File: src/rtl/qsfp_i2c_reg_pkg.sv
// Shared definitions for the QSFP I2C register bank: word offsets, CTRL/STATUS bit
// positions and the command FSM state encoding.
package qsfp_i2c_reg_pkg;

  // Word index (byte address [7:2])
  localparam logic [5:0] RegVersion = 6'h00;
  localparam logic [5:0] RegCmd     = 6'h01;
  localparam logic [5:0] RegCtrl    = 6'h02;
  localparam logic [5:0] RegStatus  = 6'h03;
  localparam logic [5:0] RegTimeout = 6'h04;
  localparam logic [5:0] RegScratch = 6'h05;

  localparam int unsigned CtrlStartBit = 0;
  localparam int unsigned CtrlAbortBit = 1;

  localparam int unsigned StatusBusyBit    = 0;
  localparam int unsigned StatusDoneBit    = 1;
  localparam int unsigned StatusNackBit    = 2;
  localparam int unsigned StatusTimeoutBit = 3;
  localparam int unsigned StatusOverrunBit = 4;

  localparam int unsigned TimeoutW = 24;

  typedef enum logic [1:0] {
    StIdle,
    StIssue,
    StWait
  } fsm_state_e;

endpackage

File: src/rtl/qsfp_i2c_cmd_fsm.sv
// Command sequencer: offers one command to the I2C engine, waits for its response and
// guards both phases with a shared cycle counter against a programmable timeout.
module qsfp_i2c_cmd_fsm
  import qsfp_i2c_reg_pkg::*;
(
  input  logic                clk_i,
  input  logic                rst_i,
  input  logic                start_i,
  input  logic                abort_i,
  input  logic [TimeoutW-1:0] timeout_i,
  input  logic                eng_cmd_ready_i,
  input  logic                eng_rsp_valid_i,
  output logic                busy_o,
  output logic                eng_cmd_valid_o,
  output logic                eng_abort_o,
  output logic                rsp_done_o,
  output logic                timeout_set_o,
  output logic                overrun_set_o
);

  fsm_state_e          state_q, state_d;
  logic [TimeoutW-1:0] cnt_q, cnt_d;
  logic                abort_q, abort_d;
  logic [TimeoutW:0]   cnt_inc;
  logic                expire;

  assign cnt_inc = {1'b0, cnt_q} + {{TimeoutW{1'b0}}, 1'b1};
  // A zero TIMEOUT never matches, which disables the guard.
  assign expire  = (timeout_i != '0) && (cnt_inc == {1'b0, timeout_i});

  always_comb begin
    state_d       = state_q;
    cnt_d         = cnt_q;
    abort_d       = 1'b0;
    rsp_done_o    = 1'b0;
    timeout_set_o = 1'b0;
    overrun_set_o = 1'b0;
    case (state_q)
      StIdle: begin
        if (start_i && !abort_i) begin
          state_d = StIssue;
          cnt_d   = '0;
        end
      end
      StIssue: begin
        overrun_set_o = start_i && !abort_i;
        if (abort_i) begin
          state_d = StIdle;
          abort_d = 1'b1;
        end else if (eng_cmd_ready_i) begin
          state_d = StWait;
          cnt_d   = '0;
        end else if (expire) begin
          state_d       = StIdle;
          abort_d       = 1'b1;
          timeout_set_o = 1'b1;
        end else begin
          cnt_d = cnt_inc[TimeoutW-1:0];
        end
      end
      StWait: begin
        overrun_set_o = start_i && !abort_i;
        // A completing response beats both software abort and timeout.
        if (eng_rsp_valid_i) begin
          state_d    = StIdle;
          rsp_done_o = 1'b1;
        end else if (abort_i) begin
          state_d = StIdle;
          abort_d = 1'b1;
        end else if (expire) begin
          state_d       = StIdle;
          abort_d       = 1'b1;
          timeout_set_o = 1'b1;
        end else begin
          cnt_d = cnt_inc[TimeoutW-1:0];
        end
      end
      default: state_d = StIdle;
    endcase
  end

  always_ff @(posedge clk_i or posedge rst_i) begin
    if (rst_i) begin
      state_q <= StIdle;
      cnt_q   <= '0;
      abort_q <= 1'b0;
    end else begin
      state_q <= state_d;
      cnt_q   <= cnt_d;
      abort_q <= abort_d;
    end
  end

  assign busy_o          = (state_q != StIdle);
  assign eng_cmd_valid_o = (state_q == StIssue);
  assign eng_abort_o     = abort_q;

endmodule

File: src/rtl/qsfp_i2c_reg_bank.sv
// QSFP I2C register bank: register decode, sticky W1C status, registered read mux and the
// command sequencer that drives the I2C engine.
module qsfp_i2c_reg_bank
  import qsfp_i2c_reg_pkg::*;
#(
  parameter int unsigned   AXI_ADDR_WIDTH  = 32,
  parameter int unsigned   AXI_DATA_WIDTH  = 32,
  parameter logic [31:0]   VERSION         = 32'h0001_0000,
  parameter logic [23:0]   TIMEOUT_DEFAULT = 24'd1_000_000
) (
  input  logic                        s_axi_aclk,
  input  logic                        s_axi_areset,
  input  logic                        wr_en,
  input  logic [AXI_ADDR_WIDTH-1:0]   addr,
  input  logic [AXI_DATA_WIDTH-1:0]   wdata,
  input  logic [AXI_DATA_WIDTH/8-1:0] wstrb,
  output logic [AXI_DATA_WIDTH-1:0]   rdata,
  output logic                        eng_cmd_valid,
  input  logic                        eng_cmd_ready,
  output logic [6:0]                  eng_dev_addr,
  output logic                        eng_rnw,
  output logic [7:0]                  eng_reg_addr,
  output logic [7:0]                  eng_wr_byte,
  output logic                        eng_abort,
  input  logic                        eng_rsp_valid,
  input  logic                        eng_rsp_nack,
  input  logic [7:0]                  eng_rsp_data,
  output logic                        irq
);

  logic [5:0]          sel;
  logic                addr_unused;
  logic [23:0]         cmd_q, cmd_d;
  logic [31:0]         scratch_q, scratch_d;
  logic [TimeoutW-1:0] timeout_q, timeout_d;
  logic                done_q, done_d, nack_q, nack_d;
  logic                tmo_q, tmo_d, ovr_q, ovr_d;
  logic [7:0]          rd_byte_q, rd_byte_d;
  logic [31:0]         rdata_q, rdata_d;
  logic                busy, start, abort, w1c;
  logic                rsp_done, timeout_set, overrun_set;

  assign sel         = addr[7:2];
  assign addr_unused = ^{addr[AXI_ADDR_WIDTH-1:8], addr[1:0]};

  assign start = wr_en && (sel == RegCtrl) && wstrb[0] && wdata[CtrlStartBit];
  assign abort = wr_en && (sel == RegCtrl) && wstrb[0] && wdata[CtrlAbortBit];
  assign w1c   = wr_en && (sel == RegStatus) && wstrb[0];

  always_comb begin
    cmd_d     = cmd_q;
    scratch_d = scratch_q;
    timeout_d = timeout_q;
    for (int i = 0; i < 4; i++) begin
      if (wr_en && wstrb[i]) begin
        // The command must stay stable for the engine while a transaction is in flight.
        if (sel == RegCmd && !busy && i < 3) cmd_d[8*i +: 8] = wdata[8*i +: 8];
        if (sel == RegTimeout && i < 3)      timeout_d[8*i +: 8] = wdata[8*i +: 8];
        if (sel == RegScratch)               scratch_d[8*i +: 8] = wdata[8*i +: 8];
      end
    end
  end

  // Hardware set is applied after the W1C clear so it wins on a collision.
  always_comb begin
    done_d    = done_q;
    nack_d    = nack_q;
    tmo_d     = tmo_q;
    ovr_d     = ovr_q;
    rd_byte_d = rd_byte_q;
    if (w1c && wdata[StatusDoneBit])    done_d = 1'b0;
    if (w1c && wdata[StatusNackBit])    nack_d = 1'b0;
    if (w1c && wdata[StatusTimeoutBit]) tmo_d  = 1'b0;
    if (w1c && wdata[StatusOverrunBit]) ovr_d  = 1'b0;
    if (rsp_done) begin
      done_d = 1'b1;
      nack_d = eng_rsp_nack;
      if (cmd_q[7] && !eng_rsp_nack) rd_byte_d = eng_rsp_data;
    end
    if (timeout_set) tmo_d = 1'b1;
    if (overrun_set) ovr_d = 1'b1;
  end

  always_comb begin
    rdata_d = '0;
    case (sel)
      RegVersion: rdata_d = VERSION;
      RegCmd:     rdata_d = {8'h00, cmd_q};
      RegStatus:  rdata_d = {16'h0000, rd_byte_q, 3'b000, ovr_q, tmo_q, nack_q, done_q, busy};
      RegTimeout: rdata_d = {8'h00, timeout_q};
      RegScratch: rdata_d = scratch_q;
      default:    rdata_d = '0;
    endcase
  end

  always_ff @(posedge s_axi_aclk or posedge s_axi_areset) begin
    if (s_axi_areset) begin
      cmd_q     <= '0;
      scratch_q <= '0;
      timeout_q <= TIMEOUT_DEFAULT;
      done_q    <= 1'b0;
      nack_q    <= 1'b0;
      tmo_q     <= 1'b0;
      ovr_q     <= 1'b0;
      rd_byte_q <= '0;
      rdata_q   <= '0;
    end else begin
      cmd_q     <= cmd_d;
      scratch_q <= scratch_d;
      timeout_q <= timeout_d;
      done_q    <= done_d;
      nack_q    <= nack_d;
      tmo_q     <= tmo_d;
      ovr_q     <= ovr_d;
      rd_byte_q <= rd_byte_d;
      rdata_q   <= rdata_d;
    end
  end

  qsfp_i2c_cmd_fsm u_cmd_fsm (
    .clk_i           (s_axi_aclk),
    .rst_i           (s_axi_areset),
    .start_i         (start),
    .abort_i         (abort),
    .timeout_i       (timeout_q),
    .eng_cmd_ready_i (eng_cmd_ready),
    .eng_rsp_valid_i (eng_rsp_valid),
    .busy_o          (busy),
    .eng_cmd_valid_o (eng_cmd_valid),
    .eng_abort_o     (eng_abort),
    .rsp_done_o      (rsp_done),
    .timeout_set_o   (timeout_set),
    .overrun_set_o   (overrun_set)
  );

  assign rdata        = rdata_q;
  assign eng_dev_addr = cmd_q[6:0];
  assign eng_rnw      = cmd_q[7];
  assign eng_reg_addr = cmd_q[15:8];
  assign eng_wr_byte  = cmd_q[23:16];
  assign irq          = done_q | nack_q | tmo_q | ovr_q;

endmodule

File: config.mk
export PLATFORM = ihp-sg13g2
export DESIGN_NAME = qsfp_i2c_reg_bank
export DESIGN_NICKNAME = d
export VERILOG_FILES = /design/src/rtl/qsfp_i2c_reg_pkg.sv /design/src/rtl/qsfp_i2c_cmd_fsm.sv /design/src/rtl/qsfp_i2c_reg_bank.sv
export SDC_FILE = /design/constraint.sdc
export NUM_CORES = 1
export LEC_CHECK = 0
export BUFFER_PORTS_ARGS = -buffer_cell sg13g2_buf_2
export CAP_MARGIN = 25
export CORE_MARGIN = 20
export CORE_UTILIZATION = 55
export DETAILED_ROUTE_END_ITERATION = 10
export GPL_TIMING_DRIVEN = 0
export PLACE_DENSITY_LB_ADDON = 0.15
export SYNTH_ARGS = -nofsm -noshare
export SYNTH_HDL_FRONTEND = slang
export SYNTH_SLANG_ARGS = --single-unit
File: constraint.sdc
create_clock -name s_axi_aclk -period 3.6 [get_ports s_axi_aclk]
set_input_delay 0.18 -clock s_axi_aclk [delete_from_list [all_inputs] [get_ports s_axi_aclk]]
set_output_delay 0.18 -clock s_axi_aclk [all_outputs]
set_load 0.1 [all_outputs]
Word level (Yosys, flattened, before mapping)
Index checks and enable logic that the tools add are counted.
W data, S select, Z words.

storage, ports and cells
  word-level logic and storage cells = 114
  register bits = 151
  output and inout port bits = 59
  input port bits = 82

cells by class
  bitwise logic cells = 3
  reduce and logical (&&, ||, !) cells = 43
  add/subtract/negate cells = 1
  mux-type cells = 36
  eq/ne operators = 12

operators with widths
  kind                     number
  $pmux W32 S5             1
  $mux W24                 6
  $pmux W24 S3             1
  $add A24 B1 Y25 const B  1
  $eq A25 B24 Y1           1
  $reduce_bool A24 Y1      1
  $reduce_and A2 Y1        11
  $mux W1                  19
  $logic_and A1 B1 Y1      18
  $eq A6 B2 Y1 const B     2
  $eq A6 B3 Y1 const B     2
  $mux W2                  6
  $reduce_bool A2 Y1       5
  $eq A6 B1 Y1 const B     1
  $logic_not A6 Y1         1
  $ne A2 B2 Y1 const B     3
  $pmux W2 S3              1
  $reduce_and A5 Y1        1
  $pmux W1 S2              2
  $logic_not A1 Y1         3
  $or A1 B1 Y1             3
  $reduce_bool A3 Y1       1
  $eq A2 B1 Y1 const B     1
  $eq A2 B2 Y1 const B     1
  other kinds (3)          3

Longest topological paths before layout
Gate-level depths: netlist of the first run.

  depth after elaboration = 8
  mapped depth = 14
  mapped depth without buffers = 8

By module
From an unflattened synthesis of the first run, not the netlist that was laid out.

second synthesis, totals
  cells, all modules = 690
  area total of the unflattened synthesis = 13307.0 µm²

by module, submodules not included
  module             area an instance (µm²)  cells an instance  instances  seq. area each (µm²)
  qsfp_i2c_reg_bank  9045.2                  371                1          6074.6
  qsfp_i2c_cmd_fsm   4261.8                  319                1          1322.7

Least setup slack after synthesis of the first run
Ideal clock, no wire load.

  path kind = reg-to-reg
  start = register u_cmd_fsm.cnt_q[5]
  end = register u_cmd_fsm.cnt_q[19]
  arrival time = 1.696 ns
  path buffers = 4
  clock period less this slack = 1.828 ns
  slack = 1.772 ns
  setup time = 0.132 ns
  stages on the path, launching flop included = 13
  path through = dfrbpq_1 -> buf_8 -> nand4_1 -> buf_4 -> nor4_2 -> nand3_1 -> a221oi_1 -> and4_1 -> buf_8 -> nand2_2 -> buf_8 -> mux2_1 -> nand4_1

between the ends
  cells in the longest elaborated chain, start to end = 7
  elaborated cells on any way between the ends = 9
  those cells by class = add/sub: 1; eq/ne: 1; mux: 6; reduce/logical: 1

RTL lines
  element                             RTL line                                        RTL
  from (decl)                         qsfp_i2c_cmd_fsm.sv:22                          logic [TimeoutW-1:0] cnt_q, cnt_d;
  from (signal assigned)              qsfp_i2c_cmd_fsm.sv:89                          cnt_q <= cnt_d;
  $add A24 B1 Y25 (*)                 qsfp_i2c_cmd_fsm.sv:27                          assign cnt_inc = {1'b0, cnt_q} + {{TimeoutW{1'b0}}, 1'b1};
  $eq A25 B24 Y1                      qsfp_i2c_cmd_fsm.sv:29                          assign expire = (timeout_i != '0) && (cnt_inc == {1'b0, timeout_i});
  $logic_and A1 B1 Y1                 qsfp_i2c_cmd_fsm.sv:29
  $mux W24 (*)                        qsfp_i2c_cmd_fsm.sv:53, qsfp_i2c_cmd_fsm.sv:70
  $mux W24, on equally long branches  qsfp_i2c_cmd_fsm.sv:67, qsfp_i2c_cmd_fsm.sv:50
  $mux W24, on equally long branches  qsfp_i2c_cmd_fsm.sv:64, qsfp_i2c_cmd_fsm.sv:47
  $pmux W24 S3 (*)                    qsfp_i2c_cmd_fsm.sv:38                          case (state_q)

Every way passes the cells marked *; elsewhere a longest branch is shown, timed or not. The select of a mux whose other input is x is not followed.
A chain may end at the register's enable or synchronous reset.

Worst setup path after layout of the first run
  start = register u_cmd_fsm.cnt_q[3]
  end = register u_cmd_fsm.cnt_q[12]

Same word-level chain as after synthesis.

==> flow_metrics.env, run 1 <==
export IMPL_status="complete, but fails checks"
export IMPL_failed_checks="fanout limit"
export IMPL_crit_type="flip-flop to flip-flop"
export IMPL_reg2regPathDepth=19
export IMPL_pwr_density_cell_mw_per_mm2=261
export IMPL_synthMuxAreaShare_pct=10.6
export IMPL_area_delta_synth_final_pct=25.0
export IMPL_cp_start_kind="flip-flop"
export IMPL_cp_arrival_ns=3.44
export IMPL_port_buffers=112
export IMPL_pwr_share_clk_pct=40.9
export IMPL_synth_seq_cells=151
export IMPL_grt_pass1_vias=7360
export IMPL_setup_ws_ns=0.397
export IMPL_p_leak_nw=617
export IMPL_synthCells=812
export IMPL_power_switching_w=0.000863
export IMPL_dieArea_mm2=0.0407
export IMPL_cts_root_buf="buf_8"
export IMPL_wl_per_cell_um=31.6
export IMPL_use_metal2_pct=28.5
export IMPL_cts_tree="built"
export IMPL_firstDrtPassIters=4
export IMPL_p_seq_share_pct=51.6
export IMPL_synth_compound_area_share_pct=10.8
export IMPL_cts_setup_buffers=0
export IMPL_dieWidth_um=202
export IMPL_globalRouteOverflowTotal=0
export IMPL_end_kind="flip-flop"
export IMPL_drv_slew=0
export IMPL_r2r_end="u_cmd_fsm.cnt_q[12]"
export IMPL_dpl_hpwl_um=25800
export IMPL_synth_ff_type="dfrbpq_1"
export IMPL_fin_crit_sh_pct=89.0
export IMPL_min_path_type="primary input to flip-flop"
export IMPL_ys_types=33
export IMPL_fin_skew_ns=0.00585
export IMPL_vias_per_cell=6.71
export IMPL_n_tap_cell=0
export IMPL_pin_count=141
export IMPL_required_ns=3.84
export IMPL_synth_comb_area_leader="simple AND/OR/NAND/NOR gates"
export IMPL_yosys_area_share_simple_pct=18.7
export IMPL_antenna_cells=0
export IMPL_ant_nets=0
export IMPL_finalSetupViolations=0
export IMPL_use_metal3_pct=16.8
export IMPL_drc=0
export IMPL_holdCritStartpoint="wdata[3]"
export IMPL_rsz0062_at_grt="no"
export IMPL_grt_max_degree=17
export IMPL_numCtsBuffers=49
export IMPL_worstHoldPathCells=2
export IMPL_use_metal4_pct=0.529
export IMPL_p_sw_share_pct=18.4
export IMPL_htreeDepth=5
export IMPL_syn_avg_cell_area_um2=17.7
export IMPL_drt_iter0_drc=524
export IMPL_layout_drive_gt1_share_pct=17.1
export IMPL_synth_xor_area_share_pct=2.12
export IMPL_cts_num_sinks=151
export IMPL_worst_pin_slew_ns=0.436
export IMPL_wirelength_um=34300
export IMPL_cts_buffer_depth=3
export IMPL_core_area_mm2=0.0256
export IMPL_fp_row_count=42
export IMPL_finalCriticalPeriod_ns=3.20
export IMPL_crit_fanout=8
export IMPL_clock_latency_ns=0.37
export IMPL_yosysTopAreaCellShare_pct=51.5
export IMPL_die_y_um=202
export IMPL_yosysSeqAreaShare_pct=51.5
export IMPL_drv_fanout=1
export IMPL_synth_top_cell_by_area="dfrbpq_1"
export IMPL_synth_nets=894
export IMPL_hold_viol=0
export IMPL_p_comb_share_pct=7.6
export IMPL_intPower_w=0.00384
export IMPL_clk_pin_slew_ns=0.03
export IMPL_max_slew_margin_pct=82.6
export IMPL_ys_warn_count=1
export IMPL_synth_area_leaders="dfrbpq_1 51%, mux2_1 11%, nand2_1 3.8%, o21ai_1 3.7%, a22oi_1 3.2%"
export IMPL_gp_congestion=0.550
export IMPL_min_to="scratch_q[3]"
export IMPL_dp_slack_ns=0.504
export IMPL_finalPower_w=0.00470
export IMPL_grt_busiest_layer="Metal2"
export IMPL_r2r_slack_ns=0.40
export IMPL_timing_fmax_ghz=0.312
export IMPL_vias=7292
export IMPL_initial_core_util_pct=56.1
export IMPL_fin_util_pct=70.2
export IMPL_antenna_found_initial=0
export IMPL_finalNetCount=1161
export IMPL_peakVddDrop_v=0.00553
export IMPL_grt_usage_pct=11.1
export IMPL_grt_first_pass_wirelength_um=52000
export IMPL_worstReg2RegStart="u_cmd_fsm.cnt_q[3]"
export IMPL_cap_violations=0
export IMPL_syn_area_mm2=0.0144
[cells in the final DEF, fill, tap and decap left out, drive strengths merged, types with 11 or more instances in the layout]
cell type | Yosys | layout
a21oi | 36 | 36
a221oi | 12 | 12
a22oi | 43 | 43
and2 | 26 | 26
and4 | 11 | 11
buf | 78 | 313
dfrbpq | 151 | 151
dlygate4sd3 | 0 | 30
inv | 33 | 42
mux2 | 84 | 84
nand2 | 76 | 76
nand2b | 21 | 21
nand3 | 24 | 24
nand4 | 19 | 19
nor2 | 26 | 26
nor2b | 16 | 16
nor3 | 26 | 26
nor4 | 24 | 24
o21ai | 59 | 59
xnor2 | 19 | 19
[cell families after synthesis]
group / count (synthesis)
AND/OR/NAND/NOR: 291
AO/OA/AOI/OAI: 154
flip-flops: 151
buffers and inverters: 111
multiplexers: 84
XOR/XNOR: 21
[registers in the layout (all words and copies together) (netlist names)]
signal and flops:
nack_q 1, scratch_q 32, rdata 32, ovr_q 1, cmd_q 24, done_q 1
rd_byte_q 8, u_cmd_fsm.state_q 2, timeout_q 24, tmo_q 1, u_cmd_fsm.eng_abort_o 1, u_cmd_fsm.cnt_q 24
[power groups by stage]
stage          sequential [W]  combinational (W)  clock (W)
4_1_cts               0.00242           0.000352    0.00192
6_report              0.00242           0.000355    0.00192
5_1_grt               0.00243           0.000378    0.00201
3_5_place_dp          0.00244           0.000330          0
2_1_floorplan         0.00254           0.000142          0
3_3_place_gp          0.00246           0.000310          0
[per-stage QoR]
step | area [um2] | setup TNS, ns | cells | hold slack (ns)
after global routing | 18000 | 0 | 1086 | 0.00306
after floorplan | 14400 | 0 | 812 | 0.254
after global placement | 15400 | -32.10 | 924 | 0.262
final | 18000 | 0 | 1086 | 0.0239
after detailed placement | 15900 | 0 | 998 | 0.265
after CTS | 18000 | 0 | 1086 | 0.00587
[worst max-delay path by stage]
stage | startpoint | endpoint | slack, ns | depth (start not counted)
after floorplan | s_axi_areset | cmd_q[0] | 0.64 | 1
after global placement | s_axi_areset | u_cmd_fsm.cnt_q[23] | -0.25 | 2
after detailed placement | u_cmd_fsm.cnt_q[3] | u_cmd_fsm.cnt_q[4] | 0.50 | 19
after CTS | u_cmd_fsm.cnt_q[3] | u_cmd_fsm.cnt_q[12] | 0.46 | 19
after global routing | u_cmd_fsm.cnt_q[5] | u_cmd_fsm.cnt_q[12] | 0.21 | 19
final | u_cmd_fsm.cnt_q[3] | u_cmd_fsm.cnt_q[12] | 0.40 | 19
[synth_stat cells, drive strengths merged, types with 2 or more instances]
library cell,number
dfrbpq,151
mux2,84
buf,78
nand2,76
o21ai,59
a22oi,43
a21oi,36
inv,33
and2,26
nor2,26
nor3,26
nand3,24
nor4,24
nand2b,21
nand4,19
xnor2,19
nor2b,16
a221oi,12
and4,11
and3,8
or2,6
a21o,4
or4,4
nand3b,3
xor2,2
[final cells by class]
class | instances | area (um2)
repair buffers | 216 | 2040
plain buffers | 78 | 724
flip-flops and latches | 151 | 7400
clock inverters | 9 | 49.0
inverters | 33 | 180
multi-input cells | 550 | 6070
fillers | 1129 | 7630
clock buffers | 49 | 1500
[critical path, cell delays in order (launching register included)]
cell and delay, ns:
dfrbpq_1 0.19, buf_8 0.08, buf_1 0.16, nand4_1 0.13, buf_4 0.11, buf_1 0.17, nor4_2 0.25, buf_1 0.21
nand3_1 0.14, a221oi_1 0.19, and4_1 0.20, buf_8 0.09, buf_1 0.23, nand2_2 0.11, buf_8 0.10, buf_1 0.19
buf_8 0.14, buf_1 0.19, a22oi_1 0.13, nand2b_1 0.09
[metal layers]
| layer | routed length [um] | part of all wire [%] |
|---|---|---|
| Metal2 | 17700 | 52 |
| Metal3 | 14500 | 42 |
| Metal4 | 2090 | 6.1 |
| Metal5 | 19 | 0.055 |
[timing repair]
action	4_1_cts	5_1_grt
endpoints found under the hold margin	33	0
hold buffers	30	0
gates resized for setup	0	0
No activity file was read; power rests on OpenSTA's default activity.
==> run 2, diff against run 1 <==
Settings changed: PLACE_DENSITY set to 0.78, PLACE_DENSITY_LB_ADDON 0.15 to unset.
==> run 2 against run 1 <==
The run still ends with fanout limit unresolved. Critical path depth stayed put. Register-to-register slack got worse by 0.14 ns. Clock skew up 0.013 ns. Sequential power hardly changed. Clock power about the same. Die area stayed put. Largest power group unchanged.
==> flow_metrics.env, run 2 (synthesized netlist as in run 1, its figures left out) <==
export IMPL_grt_max_degree=17
export IMPL_cts_tree="built"
export IMPL_dieArea_mm2=0.0407
export IMPL_timing_fmax_ghz=0.299
export IMPL_gp_congestion=0.538
export IMPL_initial_core_util_pct=56.1
export IMPL_crit_path_cell_trace="buf_8 -> buf_1 -> nand4_1 -> buf_4 -> buf_1 -> nor4_2 -> buf_1 -> nand3_1 -> a221oi_1 -> and4_1 -> buf_8 -> buf_1 -> nand2_2 -> buf_8 -> buf_1 -> buf_8 -> buf_1 -> a22oi_1 -> o21ai_1"
export IMPL_finalCriticalPeriod_ns=3.35
export IMPL_dpl_hpwl_um=25200
export IMPL_peakVddDrop_v=0.00401
export IMPL_final_area_mm2=0.0180
export IMPL_clk_pin_slew_ns=0.03
export IMPL_grt_first_pass_wirelength_um=52300
export IMPL_reg2regPathDepth=19
export IMPL_cp_common_cell="buf_1"
export IMPL_worstReg2RegStart="u_cmd_fsm.cnt_q[3]"
export IMPL_cp_depth=19
export IMPL_wirelength_um=34500
export IMPL_grt_usage_pct=11.1
export IMPL_critPathSlowestCell="nor4_2"
export IMPL_failed_checks="fanout limit"
export IMPL_layout_common_cells="151 x dfrbpq_1, 132 x buf_1, 123 x buf_2"
export IMPL_final_common_cell="dfrbpq_1"
export IMPL_pin_count=141
export IMPL_cap_violations=0
export IMPL_area_delta_synth_final_pct=25.0
export IMPL_clock_latency_ns=0.38
export IMPL_drt_iter0_drc=449
export IMPL_holdCritStartpoint="wdata[3]"
export IMPL_drc=0
export IMPL_cts_root_buf="buf_8"
export IMPL_vias=7317
export IMPL_finalPower_w=0.00469
export IMPL_slowest_delay_ns=0.27
export IMPL_wl_per_cell_um=31.7
export IMPL_fin_crit_sh_pct=93.0
export IMPL_hold_viol=0
export IMPL_post_cts_resized=0
export IMPL_cts_num_sinks=151
export IMPL_firstDrtPassIters=5
export IMPL_cp_startpoint="u_cmd_fsm.cnt_q[3]"
export IMPL_n_tap_cell=0
export IMPL_core_area_mm2=0.0256
export IMPL_end_kind="flip-flop"
export IMPL_grt_pass1_vias=7185
export IMPL_pwr_density_cell_mw_per_mm2=261
export IMPL_cp_arrival_ns=3.59
export IMPL_seq_area_mm2=0.00740
export IMPL_drv_fanout=1
export IMPL_dieWidth_um=202
export IMPL_path_buf_inv=11
export IMPL_cp_start_kind="flip-flop"
export IMPL_required_ns=3.85
export IMPL_cts_buffer_depth=3
export IMPL_drv_slew=0
export IMPL_crit_type="flip-flop to flip-flop"
export IMPL_finalNetCount=1161
export IMPL_nFillCells=1125
export IMPL_worst_pin_slew_ns=0.441
export IMPL_status="complete, but fails checks"
export IMPL_fin_skew_ns=0.0185
export IMPL_p_leak_nw=618
export IMPL_finalSetupViolations=0
export IMPL_postCtsHoldBufs=27
export IMPL_min_path_type="primary input to flip-flop"
export IMPL_cpLargestDelayFamily="buffers and inverters"
export IMPL_numCtsBuffers=49
export IMPL_vias_per_cell=6.74
export IMPL_multi_input_area_mm2=0.00607
export IMPL_post_dp_cell_area_mm2=0.0159
export IMPL_worstHoldPathCells=3
export IMPL_crit_fanout=8
export IMPL_fp_row_count=42
export IMPL_max_slew_margin_pct=82.4
export IMPL_antenna_cells=0
export IMPL_ant_nets=0
export IMPL_globalRouteOverflowTotal=0
export IMPL_port_buffers=112
export IMPL_rsz0062_at_grt="no"
export IMPL_die_y_um=202
export IMPL_antenna_found_initial=0
export IMPL_layout_drive_gt1_share_pct=17.1
export IMPL_cts_setup_buffers=0
export IMPL_htreeDepth=5
run 2: cell counts in the layout (fill, tap and decap cells not counted):
Identical to the previous run, type by type.
run 2: through the flow:
step                      TNS (ns)  util (%)  cells  worst slack, ns  hold WS (ns)
after global routing             0      70.2   1086           0.0455       0.00399
final                            0      70.2   1086            0.253        0.0194
after CTS                        0      70.0   1083            0.355      0.000604
after detailed placement         0      62.2    998            0.397         0.267
after global placement      -39.51      60.1    924           -0.300         0.263
after floorplan                  0         -    812            0.639         0.254
run 2: tightest hold or removal path, stage by stage:
cell and delay, ns:
buf_2 0.07, inv_1 0.05, o21ai_1 0.06
run 2: power by group:
part           internal, W  total, W  switching, W
clock network      0.00132   0.00191      0.000587
registers          0.00238   0.00242     0.0000417
logic             0.000129  0.000356      0.000227
run 2: area by class of cell:
class,instances,area share (%)
Sequential cell,151,41.2
Clock buffer,49,8.37
Inverter,33,0.999
Buffer,78,4.03
Multi-Input combinational cell,550,33.8
Clock inverter,9,0.273
Timing Repair Buffer,216,11.4
run 2: metal layers:
metal | routed length [um] | GRT usage [%] | part of all wire (%)
Metal2 | 17600 | 28.6 | 51
Metal3 | 14600 | 16.7 | 42
Metal4 | 2130 | 0.647 | 6.2
Metal5 | 66 | 0 | 0.19
run 2: final timing paths:
| kind | slack [ns] | endpoint |
|---|---|---|
| max in group asynchronous | 2.42 | cmd_q[17] |
| max | 0.25 | u_cmd_fsm.cnt_q[4] |
| min | 0.02 | timeout_q[3] |
| max reg2reg | 0.25 | u_cmd_fsm.cnt_q[4] |
| min in group asynchronous | 0.24 | u_cmd_fsm.cnt_q[9] |
| min reg2reg | 0.27 | rdata[26] |
==> run 3, diff against run 2 <==
Settings changed: CORE_ASPECT_RATIO set to 1.75.
==> run 3 against run 2 <==
The flow still finishes with violations (fanout limit). Core utilization up 0.84 points. Cell area rose by 0.17%. Worst setup slack improved by 0.076 ns. Non-clock buffer count rose by 3. Global-route usage is 1.2 points higher. Sequential share of layout area down 0.071 points. Clock power about the same. Critical path depth did not move. Critical path type unchanged. Critical endpoint is now u_cmd_fsm.cnt_q[9].
==> flow_metrics.env, run 3 (synthesized netlist as in run 1, its figures left out) <==
export IMPL_status="complete, but fails checks"
export IMPL_failed_checks="fanout limit"
export IMPL_finalPower_w=0.00472
export IMPL_drc=0
export IMPL_grt_usage_pct=12.4
export IMPL_drv_fanout=1
export IMPL_wirelength_um=37800
export IMPL_r2r_end="u_cmd_fsm.cnt_q[9]"
export IMPL_reg2regPathDepth=19
export IMPL_setup_tns_final_ns=0
export IMPL_finalNetCount=1164
export IMPL_crit_fanout=8
export IMPL_cts_root_buf="buf_8"
export IMPL_cp_arrival_ns=3.51
export IMPL_fin_crit_sh_pct=90.9
export IMPL_drt_iter0_drc=733
export IMPL_crit_path_end="u_cmd_fsm.cnt_q[9]"
export IMPL_p_leak_nw=610
export IMPL_drv_slew=0
export IMPL_timing_fmax_ghz=0.306
export IMPL_numCtsBuffers=49
export IMPL_globalRouteOverflowTotal=0
export IMPL_clock_latency_ns=0.37
export IMPL_dieArea_mm2=0.0412
export IMPL_cts_buffer_depth=3
export IMPL_port_buffers=112
export IMPL_nFillCells=1060
export IMPL_vias_per_cell=7.10
export IMPL_dpl_hpwl_um=26400
export IMPL_cp_start_kind="flip-flop"
export IMPL_end_kind="flip-flop"
export IMPL_grt_pass1_vias=7178
export IMPL_cts_num_sinks=151
export IMPL_grt_max_degree=17
export IMPL_layout_common_cells="151 x dfrbpq_1, 134 x buf_1, 123 x buf_2"
export IMPL_gp_congestion=0.552
export IMPL_rsz0062_at_grt="no"
export IMPL_finalSetupViolations=0
export IMPL_antenna_cells=0
export IMPL_fin_skew_ns=0.0102
export IMPL_final_common_cell="dfrbpq_1"
export IMPL_hold_viol=0
export IMPL_cap_violations=0
export IMPL_firstDrtPassIters=5
export IMPL_min_path_type="primary input to flip-flop"
export IMPL_n_tap_cell=0
export IMPL_setup_ws_ns=0.329
export IMPL_htreeDepth=5
export IMPL_pin_count=141
export IMPL_finalCriticalPeriod_ns=3.27
export IMPL_cts_tree="built"
export IMPL_initial_core_util_pct=56.7
export IMPL_ant_nets=0
export IMPL_crit_type="flip-flop to flip-flop"
export IMPL_vias=7732
export IMPL_antenna_found_initial=0
export IMPL_layout_drive_gt1_share_pct=17.1
export IMPL_worst_pin_slew_ns=0.460
export IMPL_peakVddDrop_v=0.00393
export IMPL_wl_per_cell_um=34.7
export IMPL_die_y_um=254
export IMPL_worstReg2RegStart="u_cmd_fsm.cnt_q[3]"
export IMPL_r2r_slack_ns=0.33
export IMPL_max_slew_margin_pct=81.6
export IMPL_dp_slack_ns=0.357
export IMPL_fp_row_count=55
export IMPL_fin_util_pct=71.0
export IMPL_clk_pin_slew_ns=0.03
export IMPL_required_ns=3.84
export IMPL_pwr_density_cell_mw_per_mm2=262
export IMPL_core_area_mm2=0.0253
export IMPL_grt_first_pass_wirelength_um=56400
export IMPL_area_delta_synth_final_pct=25.2
export IMPL_dieWidth_um=162
export IMPL_cp_startpoint="u_cmd_fsm.cnt_q[3]"
==> run 3: area by class of cell <==
cell class,instances,area [um2],area share (%)
Sequential cell,151,7400,41.1
Inverter,33,180,0.998
Clock inverter,9,49.0,0.272
Multi-Input combinational cell,550,6070,33.7
Timing Repair Buffer,219,2070,11.5
Clock buffer,49,1500,8.36
Buffer,78,724,4.02
==> run 3: timing repair <==
action / 4_1_cts / 5_1_grt
setup buffers: 0 / 0
hold buffers: 28 / 3
gates resized for setup: 0 / 0
hold endpoints to repair: 28 / 4
==> run 3: where the power goes <==
group | total (W) | internal (W) | switching, W
combinational | 0.000365 | 0.000130 | 0.000235
sequential | 0.00243 | 0.00238 | 0.0000432
clock | 0.00193 | 0.00132 | 0.000606
total | 0.00472 | 0.00384 | 0.000884
==> run 3: metrics by stage <==
step / hold WS, ns / std cells / instance area, um2
3_3_place_gp: 0.263 / 924 / 15400
5_1_grt: 0.00629 / 1089 / 18000
6_report: 0.0226 / 1089 / 18000
4_1_cts: 0.00362 / 1086 / 18000
2_1_floorplan: 0.254 / 812 / 14400
3_5_place_dp: 0.261 / 1000 / 15900
==> run 3: worst min-delay path by stage <==
stage             startpoint  cells past startpoint  slack, ns           end
6_report            wdata[4]                      2       0.02      cmd_q[4]
5_1_grt             wdata[2]                      2      0.006  timeout_q[2]
4_1_cts             wdata[4]                      2      0.004      cmd_q[4]
3_5_place_dp   scratch_q[25]                      1       0.26     rdata[25]
3_3_place_gp   scratch_q[25]                      1       0.26     rdata[25]
2_1_floorplan  scratch_q[24]                      1       0.25     rdata[24]
==> run 3: worst max-delay path, cell delays in order (launching register included) <==
cell and delay, ns:
dfrbpq_1 0.18, buf_8 0.08, buf_1 0.16, nand4_1 0.13
buf_4 0.12, buf_1 0.17, nor4_2 0.26, buf_1 0.22
nand3_1 0.14, a221oi_1 0.21, and4_1 0.21, buf_8 0.08
buf_1 0.23, nand2_2 0.11, buf_8 0.10, buf_1 0.21
buf_8 0.14, buf_1 0.19, a22oi_1 0.12, nand2b_1 0.08
==> run 3: metal layers <==
layer   global-route usage, %  wire (um)  vias up
Metal1                      -          -     3558
Metal2                   33.9      19500     3635
Metal3                   16.3      14400      530
Metal4                   1.39       3880        9
Metal5                      0         65        -
